`src/rtl/spi_master_n.sv`:
```
// spi_master_n: parametrised full-duplex SPI master; define SPI_LSB_FIRST_EN for LSB-first bit order
module spi_master_n #(
  parameter int DATA_W = 64,
  parameter int NUM_CS = 1,
  parameter int CLK_DIV = 2,
  parameter int CPOL = 0,
  parameter int CPHA = 0,
  localparam int CSW = NUM_CS > 1 ? $clog2(NUM_CS) : 1
) (
  input  logic              sclk_m,
  input  logic              reset,
  input  logic              start,
  input  logic [CSW-1:0]    cs_sel,
  input  logic [DATA_W-1:0] tx_data,
  output logic              busy,
  output logic              done,
  output logic [DATA_W-1:0] rx_data,
  output logic              sck,
  output logic [NUM_CS-1:0] cs_n,
  output logic              mosi,
  input  logic              miso,
  output logic [6:0]        bit_cnt
);
  localparam int CW = CLK_DIV > 1 ? $clog2(CLK_DIV) : 1;
  localparam logic [7:0] LAST = 8'(2 * DATA_W);
  localparam logic [2:0] IDLE = 3'd0, SETUP = 3'd1, XFER = 3'd2, HOLD = 3'd3, DONE = 3'd4;
  logic [2:0] state;
  logic [CW-1:0] cnt;
  logic [7:0] edges;
  logic [DATA_W-1:0] tx_sr, rx_sr, tx_next, rx_next, load_next;
  logic [NUM_CS-1:0] cs_dec;
  logic tick, edge_go, sample, shift, tx_head, load_head;
  // Edge scheduling, chip-select decode and bit-order dependent shift paths
  always_comb begin
    tick = cnt == CW'(CLK_DIV - 1);
    edge_go = tick && (state == SETUP || (state == XFER && edges != LAST));
    sample = edge_go && (edges[0] == (CPHA != 0));
    shift = edge_go && !sample;
    cs_dec = '1;
    for (int i = 0; i < NUM_CS; i++) cs_dec[i] = cs_sel != CSW'(i);
`ifdef SPI_LSB_FIRST_EN
    tx_head = tx_sr[0];
    tx_next = tx_sr >> 1;
    load_head = tx_data[0];
    load_next = CPHA == 0 ? tx_data >> 1 : tx_data;
    rx_next = {miso, rx_sr[DATA_W-1:1]};
`else
    tx_head = tx_sr[DATA_W-1];
    tx_next = tx_sr << 1;
    load_head = tx_data[DATA_W-1];
    load_next = CPHA == 0 ? tx_data << 1 : tx_data;
    rx_next = {rx_sr[DATA_W-2:0], miso};
`endif
  end
  // Transfer sequencing: state, divider, SCK edges, shift registers and outputs
  always_ff @(posedge sclk_m or negedge reset) begin
    if (!reset) begin
      state <= IDLE;
      cnt <= '0;
      edges <= '0;
      tx_sr <= '0;
      rx_sr <= '0;
      busy <= 1'b0;
      done <= 1'b0;
      rx_data <= '0;
      sck <= 1'(CPOL);
      cs_n <= '1;
      mosi <= 1'b0;
      bit_cnt <= '0;
    end else begin
      cnt <= (state == IDLE || state == DONE || tick) ? '0 : cnt + CW'(1);
      case (state)
        IDLE: if (start) begin
          state <= SETUP;
          busy <= 1'b1;
          cs_n <= cs_dec;
          edges <= '0;
          bit_cnt <= '0;
          tx_sr <= load_next;
          if (CPHA == 0) mosi <= load_head;
        end
        SETUP: if (tick) state <= XFER;
        XFER: if (tick && edges == LAST) state <= HOLD;
        HOLD: if (tick) begin
          state <= DONE;
          done <= 1'b1;
          cs_n <= '1;
          rx_data <= rx_sr;
        end
        default: begin
          state <= IDLE;
          done <= 1'b0;
          busy <= 1'b0;
        end
      endcase
      if (edge_go) begin
        sck <= ~sck;
        edges <= edges + 8'd1;
      end
      if (sample) begin
        rx_sr <= rx_next;
        bit_cnt <= bit_cnt == 7'(DATA_W) ? bit_cnt : bit_cnt + 7'd1;
      end
      if (shift) begin
        mosi <= tx_head;
        tx_sr <= tx_next;
      end
    end
  end
endmodule

```
`config.mk`:
```
export PLATFORM = ihp-sg13g2
export DESIGN_NAME = spi_master_n
export DESIGN_NICKNAME = d
export VERILOG_FILES = /design/src/rtl/spi_master_n.sv
export SDC_FILE = /design/constraint.sdc
export NUM_CORES = 1
export LEC_CHECK = 0
export ABC_CLOCK_PERIOD_IN_PS = 1390
export BUFFER_PORTS_ARGS = -buffer_cell sg13g2_buf_2
export CAP_MARGIN = 20
export CORE_MARGIN = 35
export CORE_UTILIZATION = 30
export DETAILED_ROUTE_END_ITERATION = 10
export HOLD_SLACK_MARGIN = 0.05
export MAX_ROUTING_LAYER = Metal4
export PLACE_DENSITY = 0.5
export RECOVER_POWER = 100
export SYNTH_ARGS = -nofsm -noshare
export SYNTH_HDL_FRONTEND = slang
export SYNTH_SLANG_ARGS = --single-unit
```
`constraint.sdc`:
```
create_clock -name sclk_m -period 1.39 [get_ports sclk_m]
set_input_delay 0.0695 -clock sclk_m [delete_from_list [all_inputs] [get_ports sclk_m]]
set_output_delay 0.0695 -clock sclk_m [all_outputs]
set_load 0.1 [all_outputs]
```
==> results.toml, run 1 <==
[timing]
whs_ns = 0.114
setup_violations = 0
rsz0062_at_grt = "true"
finalHoldViolations = 0
tns_ns = 0
worst_pin_slew_ns = 0.481
skew_ns = 0.00829
slew_violations = 0
fmax_ghz = 0.744
finalCritPeriodShare_pct = 96.7
fanout_violations = 0
max-slew-margin-rel_pct = 80.8
period_needed_ns = 1.34

[logic_synthesis]
syn_area_mm2 = 0.0169
ys_top_cells_by_count = "215 x dfrbpq_1, 134 x mux2_1, 74 x inv_1, 74 x o21ai_1, 66 x a22oi_1"
netlist.top_cell.by_area = "dfrbpq_1"
avgSynthCellArea_um2 = 22.3
synth_flop_cell = "dfrbpq_1"
synth_warnings = 1
synthDistinctLibCells = 30
synthTopCellsByArea = "dfrbpq_1 62%, mux2_1 14%, a22oi_1 4.2%, o21ai_1 4.0%, and2_1 3.5%"
synthesis.nets = 825
netlist_instances = 756
synth_top_area_share_pct = 62.4
yosysMostFrequentCell = "dfrbpq_1"
ys_ff_latch = 215
yosysSeqAreaShare_pct = 62.4

[finish]
area_growth_pct = 28.5
finalNetCount = 1181
post-route-util_pct = 39.0
layout-drive-gt1-share_pct = 15.2
diodes = 0

[worst_hold_path]
min_delay_path_depth = 5
hp-class = "primary input to register"

[floorplanning]
io_pins = 145
start_util_pct = 30.4
die_area_mm2 = 0.0944
die_h_um = 307
rows = 62
core-area_mm2 = 0.0556
fp.dieW_um = 307
taps = 0

[global_routing]
antenna_found_initial = 0
grt_pass1_vias = 7095
track_usage_pct = 6.31
grt_start_max_net_pins = 9
overflow = 0
grt_pass1_wl_um = 50800

[worst_setup_path]
critical_path_peak_fanout = 8
r2r-end = "tx_sr[49]"
cp-start-kind = "register"
rrSetupSlack_ns = 0.05
crit_required_ns = 1.56
cp-startpoint = "edges[1]"
arrival_ns = 1.52
critical_path_class = "register to register"
cp-endpoint = "tx_sr[49]"
rr_worst_depth = 10
end_kind = "register"
reg2reg_from = "edges[1]"

[route]
dr.pass1.iters = 4
dr_total_vias = 6392
dr_wl_metal3_um = 17200
drtAntennaViolNets = 0
drc = 0
viasPerCell = 5.75
drt-total-wl_um = 34000
drt_iter0_drc = 169
drt-metal2-wl_um = 16600
wl_per_cell_um = 30.5
metal4_length_um = 114

[clocking]
clkTransAtPathRegs_ns = 0.03
clk_root_buffer_cell = "buf_8"
clock_latency_ns = 0.30
cts_buffers = 32
cts.sinks = 215
clk_path_buf_depth = 3
htree_num_levels = 2
tritoncts = "done"

[power_and_ir_drop]
powerDensity_mw_per_mm2 = 1020
ir_drop_v = 0.00941
p_leak_nw = 2270

[placed_design]
gp_congestion = 0.662
hpwl_um = 25900
port-buffer-count = 144

[status]
outcome = "finished clean"

[job]
max_cap_violations = 0
[state kept, by name, indices dropped and copies added, names as in the netlist]
| register | cells |
|---|---|
| state | 3 |
| tx_sr | 63 |
| busy | 1 |
| mosi | 1 |
| edges | 8 |
| done | 1 |
| cnt | 1 |
| sck | 1 |
| bit_cnt | 7 |
| rx_data | 64 |
| cs_n | 1 |
| rx_sr | 64 |
[how the worst min path moves through the flow]
stage / startpoint / end / slack (ns)
6_report: start / busy / 0.11
5_1_grt: start / cs_n / 0.11
4_1_cts: start / cs_n / 0.08
3_5_place_dp: sck / sck / 0.27
3_3_place_gp: sck / sck / 0.27
2_1_floorplan: reset / bit_cnt[0] / 0.17
[cells in the final DEF, fill, tap and decap left out, types with 5 or more instances in the layout]
cell           count
dlygate4sd3_1     66
nand2_1           14
nand3_1            7
buf_4              7
mux2_1           134
and2_1            65
buf_2             93
o21ai_1           74
a22oi_1           66
buf_8             25
nor2_1            12
a21oi_1            7
dfrbpq_1         214
buf_1            181
nor3_1             5
buf_16            36
inv_1             75
[cells by family (layout without fill, tap and decap cells)]
group | Yosys count | count (layout) | share of synthesized area, %
AOI/OAI and AO/OA | 157 | 157 | 9.41
xor gates and xnor gates | 4 | 4 | 0.344
buffers and inverters | 127 | 483 | 6.94
DFF | 215 | 215 | 62.4
muxes | 134 | 134 | 14.4
and+or+nand+nor | 119 | 119 | 6.48
[routing by layer]
metal	global-route usage [%]	vias up	share of wire (%)
Metal5	-	-	0
Metal4	0	0	0.34
Metal1	-	3504	-
Metal2	9.92	2862	49
Metal3	8.46	26	51
[stage by stage]
| stage | cells | instance area [µm²] | setup slack, ns | power (mW) |
|---|---|---|---|---|
| 6_report | 1112 | 21700 | 0.0457 | 22.0 |
| 5_1_grt | 1112 | 21700 | -0.0663 | 23.0 |
| 4_1_cts | 1103 | 21400 | 0.00435 | 21.6 |
| 3_5_place_dp | 997 | 18800 | -0.0479 | 16.4 |
| 3_3_place_gp | 997 | 18800 | -0.0522 | 16.4 |
| 2_1_floorplan | 756 | 16900 | 0.0565 | 15.1 |
[critical path, stage by stage (launching register included)]
cell,delay [ns]
dfrbpq_1,0.18
nor4_2,0.14
nand4_1,0.13
buf_1,0.11
buf_1,0.08
a21oi_2,0.07
a221oi_1,0.12
buf_8,0.13
buf_4,0.10
buf_1,0.08
o21ai_1,0.09
[final cells by class]
class                   count  area, µm²
clock buffers              33       1390
clock inverters             1       5.44
fillers                  3382      33900
inverters                  74        403
multi-input cells         414       5190
flip-flops and latches    215      10500
repair buffers            375       4170
[timing repair]
action                                  4_1_cts  5_1_grt
pin swaps                                     1        6
cloned                                        0        0
resized for setup                             9       49
hold buffers                                 66        0
setup buffers                                 6        9
hold endpoints to repair                     66        0
endpoints found under the setup margin       58      116
[power breakdown]
part / internal (mW) / switching [mW] / total (mW)
clock network: 3.17 / 1.77 / 4.94
logic: 3.17 / 3.25 / 6.42
registers: 10.2 / 0.466 / 10.7
total: 16.5 / 5.48 / 22.0
Power figures use the tool's default switching activity.
==> inputs of run 2 (changes only) <==
==> constraint.sdc (replaced) <==
create_clock -name sclk_m -period 1.39 [get_ports sclk_m]
set_input_delay 0.139 -clock sclk_m [delete_from_list [all_inputs] [get_ports sclk_m]]
set_output_delay 0.139 -clock sclk_m [all_outputs]
set_load 0.1 [all_outputs]
==> run 2 against run 1 <==
Net effect: worst hold slack got worse by 0.028 ns; die area did not move; critical path type is now primary input to asynchronous set/reset pin; via count fell by 1.5%; critical path depth fell by 5; clock-buffer cell count did not move.
==> results.toml, run 2 (synthesis gave the netlist of run 1 again) <==
[status]
outcome = "finished clean"

[power_and_ir_drop]
ir_drop_v = 0.0103
power_mw = 21.3
switching_share_pct = 25.2
seqPwrFrac_pct = 50.1
p_int_mw = 15.9
clkPwrFrac_pct = 23.2
p_comb_share_pct = 26.7
powerDensity_mw_per_mm2 = 1000
p_sw_mw = 5.36
p_leak_nw = 2310

[job]
max_cap_violations = 0

[timing]
whs_ns = 0.0851
fin_ws_ns = 0.0689
setup_violations = 0
rsz0062_at_grt = "false"
slew_violations = 0
tns_ns = 0
finalCritPeriodShare_pct = 95.0
finalHoldViolations = 0
fanout_violations = 0
period_needed_ns = 1.32
max-slew-margin-rel_pct = 80.3
skew_ns = 0.0103
fmax_ghz = 0.757
worst_pin_slew_ns = 0.494

[route]
dr.pass1.iters = 4
drc = 0
drt_iter0_drc = 225
drt-total-wl_um = 33200
dr_total_vias = 6297
viasPerCell = 5.75
drtAntennaViolNets = 0
wl_per_cell_um = 30.3

[worst_setup_path]
max_stage_delay_ns = 0.34
crit_buf_inv = 5
cp-start-kind = "primary input"
critical-path-top-delay-family = "buffers and inverters"
crit_required_ns = 1.50
arrival_ns = 1.43
slowest_stage = "dlygate4sd3_1"
critical_path_class = "primary input to asynchronous set/reset pin"
cpMostUsedCell = "buf_1"
crit_chain = "dlygate4sd3_1 -> buf_1 -> buf_1 -> buf_1 -> buf_1"
critical_path_peak_fanout = 8
end_kind = "asynchronous set/reset pin"

[finish]
post-route-util_pct = 38.2
diodes = 0
reg_top3 = "rx_data: 64 flops, rx_sr: 64 flops, tx_sr: 63 flops"
layout-drive-gt1-share_pct = 15.1
mostFrequentLayoutCell = "dfrbpq_1"
area_growth_pct = 25.7
finalNetCount = 1164
final_cell_mix = "213 x dfrbpq_1, 173 x buf_1, 134 x mux2_1"

[clocking]
cts_buffers = 32
cts.sinks = 215
clk_path_buf_depth = 3
clkTransAtPathRegs_ns = 0.03
htree_num_levels = 2
clock_latency_ns = 0.30
clk_root_buffer_cell = "buf_8"
tritoncts = "done"

[floorplanning]
die_area_mm2 = 0.0944
taps = 0
io_pins = 145
rows = 62
core-area_mm2 = 0.0556
fp.dieW_um = 307
start_util_pct = 30.4
die_h_um = 307

[placed_design]
hpwl_um = 25800
pre_cts_ws_ns = -0.00823
port-buffer-count = 144
gp_congestion = 0.664

[global_routing]
track_usage_pct = 6.25
antenna_found_initial = 0
overflow = 0
grt_start_max_net_pins = 9
grt_pass1_wl_um = 50000
grt_pass1_vias = 7090

[worst_hold_path]
hp-class = "primary input to register"
## run 2: cell types whose count changed in the layout (fill, tap and decap cells not counted), sizes merged
| cell | change |
|---|---|
| buf | -16 |
| dlygate4sd3 | -1 |
## run 2: final cells by class
class / instances / area (µm²)
Clock inverter: 1 / 5.44
Timing Repair Buffer: 358 / 3680
Sequential cell: 215 / 10500
Inverter: 74 / 403
Fill cell: 3346 / 34400
Clock buffer: 33 / 1390
Multi-Input combinational cell: 414 / 5200
## run 2: metal layers
| layer | global-route usage, % | part of all wire [%] | wire length, µm | vias up |
|---|---|---|---|---|
| Metal1 | - | - | - | 3463 |
| Metal2 | 9.62 | 48 | 15900 | 2812 |
| Metal3 | 8.54 | 52 | 17300 | 22 |
| Metal4 | 0 | 0.20 | 65 | 0 |
| Metal5 | - | 0 | 0 | - |
## run 2: power groups by stage
stage                     Sequential [mW]  Clock (mW)  Combinational [mW]
after floorplan                      11.4           0                3.74
after global placement               10.7           0                5.64
after detailed placement             10.8           0                5.65
after CTS                            10.7        5.04                5.77
after global routing                 10.8        5.26                6.18
final                                10.7        4.94                5.68
## run 2: final timing paths
check | start | to | slack [ns] | depth (start not counted)
max in group sclk_m | edges[6] | tx_sr[47] | 0.10 | 8
worst max-delay path | reset | cs_n | 0.07 | 5
worst min register to register | sck | sck | 0.27 | 1
worst min-delay path | cs_sel | cs_n | 0.09 | 4
min in group asynchronous | reset | tx_sr[13] | 0.49 | 2
worst max register to register | edges[6] | tx_sr[47] | 0.10 | 8
## run 2: per-stage QoR
step,cell area [µm²],cells
final,21200,1095
after global routing,21200,1095
after CTS,21400,1092
after detailed placement,18900,993
after global placement,18900,993
after floorplan,16900,756
## run 2: worst register-to-register path: cells and delay by family (launching register included)
| kind | cells | stage delay, ns |
|---|---|---|
| and+or+nand+nor | 2 | 0.27 |
| buffers and inverters | 4 | 0.46 |
| DFF | 1 | 0.18 |
| AOI/OAI and AO/OA | 2 | 0.26 |
## run 2: repair_timing
action,CTS,global route
hold buffers,65,0
endpoints found under the hold margin,67,0
endpoints found under the setup margin,3,75
pin swaps,1,5
resized for setup,0,21
setup buffers,0,3
==> inputs of run 3 (changes only) <==
CAP_MARGIN = 5   (was 20)
CORE_MARGIN = 20   (was 35)
==> run 3 against run 2 <==
Net effect: final cell count fell by 0.73%; critical path type is now register to register; routed wire length is 6.1% lower; clock power about the same; first-iteration DRC count is 16% lower; via count is essentially flat; global-route usage grew 1.1 points; worst hold slack got worse by 0.0094 ns; non-clock buffer count decreased by 8; power grew 0.61%; critical path depth increased by 4; clock skew rose by 0.0027 ns; worst setup slack better by 0.039 ns.
==> results.toml, run 3 (synthesis gave the netlist of run 1 again) <==
[worst_setup_path]
critical_path_peak_fanout = 5
cp-start-kind = "register"
crit_required_ns = 1.55
end_kind = "register"
r2r-end = "tx_sr[30]"
cp-startpoint = "edges[1]"
cp-endpoint = "tx_sr[30]"
reg2reg_from = "edges[1]"
rrSetupSlack_ns = 0.11
rr_worst_depth = 9
arrival_ns = 1.45
critical_path_class = "register to register"

[power_and_ir_drop]
power_mw = 21.4
ir_drop_v = 0.0117
powerDensity_mw_per_mm2 = 1010
p_leak_nw = 2300

[finish]
post-route-util_pct = 38.1
finalNetCount = 1156
final_cell_mix = "212 x dfrbpq_1, 171 x buf_1, 134 x mux2_1"
mostFrequentLayoutCell = "dfrbpq_1"
diodes = 0
reg_top3 = "rx_data: 64 flops, rx_sr: 64 flops, tx_sr: 63 flops"
area_growth_pct = 25.3
fin_area_mm2 = 0.0211
layout-drive-gt1-share_pct = 15.3
nFillCells = 3374

[placed_design]
place_area_mm2 = 0.0189
port-buffer-count = 144
gp_congestion = 0.666
hpwl_um = 23700

[timing]
worst_pin_slew_ns = 0.474
skew_ns = 0.0130
fmax_ghz = 0.780
finalCritPeriodShare_pct = 92.2
setup_violations = 0
rsz0062_at_grt = "true"
fanout_violations = 0
whs_ns = 0.0757
period_needed_ns = 1.28
finalHoldViolations = 0
max-slew-margin-rel_pct = 81.1
slew_violations = 0

[route]
drtAntennaViolNets = 0
dr.pass1.iters = 4
metal4_length_um = 92
drt-metal2-wl_um = 15300
viasPerCell = 5.79
dr_wl_metal3_um = 15800
drt-total-wl_um = 31200
drc = 0
drt_iter0_drc = 188
wl_per_cell_um = 28.7
dr_total_vias = 6292

[floorplanning]
fp.dieW_um = 277
die_h_um = 277
start_util_pct = 30.4
taps = 0
core-area_mm2 = 0.0555
die_area_mm2 = 0.0768
io_pins = 145
rows = 62

[status]
outcome = "finished clean"

[clocking]
cts.sinks = 215
tritoncts = "done"
clk_path_buf_depth = 3
cts_buffers = 32
clkTransAtPathRegs_ns = 0.03
clock_latency_ns = 0.31
htree_num_levels = 2
clk_root_buffer_cell = "buf_8"

[global_routing]
track_usage_pct = 7.38
grt_start_max_net_pins = 9
grt_pass1_vias = 7053
overflow = 0
antenna_found_initial = 0
grt_pass1_wl_um = 48800

[worst_hold_path]
hp-class = "primary input to register"

[job]
max_cap_violations = 0
run 3: cell count changes in the layout (fill, tap and decap cells not counted), sizes merged:
| cell | delta |
|---|---|
| dlygate4sd3 | -5 |
| buf | -3 |
run 3: per-layer routing:
layer | GRT usage [%] | share of wire, %
Metal2 | 11.6 | 49
Metal4 | 0 | 0.29
Metal5 | - | 0
Metal3 | 9.87 | 51
run 3: power breakdown:
part	total, mW	internal [mW]	switching (mW)
Sequential	10.7	10.2	0.490
Combinational	5.81	2.68	3.13
Clock	4.94	3.17	1.76
Total	21.4	16.1	5.39
run 3: how the worst min path moves through the flow:
stage	start	endpoint	slack, ns	cells past startpoint
floorplan	reset	bit_cnt[0]	0.24	0
global placement	sck	sck	0.27	1
detailed placement	sck	sck	0.27	1
CTS	tx_data[2]	tx_sr[3]	0.05	3
global route	tx_data[9]	tx_sr[10]	0.06	3
finish	tx_data[14]	tx_sr[15]	0.08	3
run 3: repair_timing:
item	4_1_cts	5_1_grt
hold buffers	59	1
setup endpoints to repair	0	144
endpoints found under the hold margin	59	1
gates resized for setup	0	23
setup buffers	0	3
run 3: worst max-delay path: stages (launching register included):
cell	delay [ns]
dfrbpq_1	0.18
nor4_2	0.14
nand4_1	0.11
buf_2	0.13
a21oi_2	0.07
a221oi_1	0.12
buf_8	0.11
buf_2	0.09
buf_2	0.09
o21ai_1	0.11
run 3: area by class of cell:
class / instances / area, µm² / area share [%]
sequential: 215 / 10500 / 49.8
multi-input combinational: 414 / 5200 / 24.6
timing repair buffer: 350 / 3600 / 17.0
inverter: 74 / 403 / 1.91
clock inverter: 1 / 5.44 / 0.0257
clock buffer: 33 / 1390 / 6.57
run 3: metrics by stage:
stage	worst slack, ns	TNS [ns]	std cells
after global routing	-0.00273	-0.00273	1087
after global placement	0.0465	0	989
final	0.108	0	1087
after detailed placement	0.0156	0	990
after floorplan	0.0565	0	756
after CTS	0.00847	0	1083
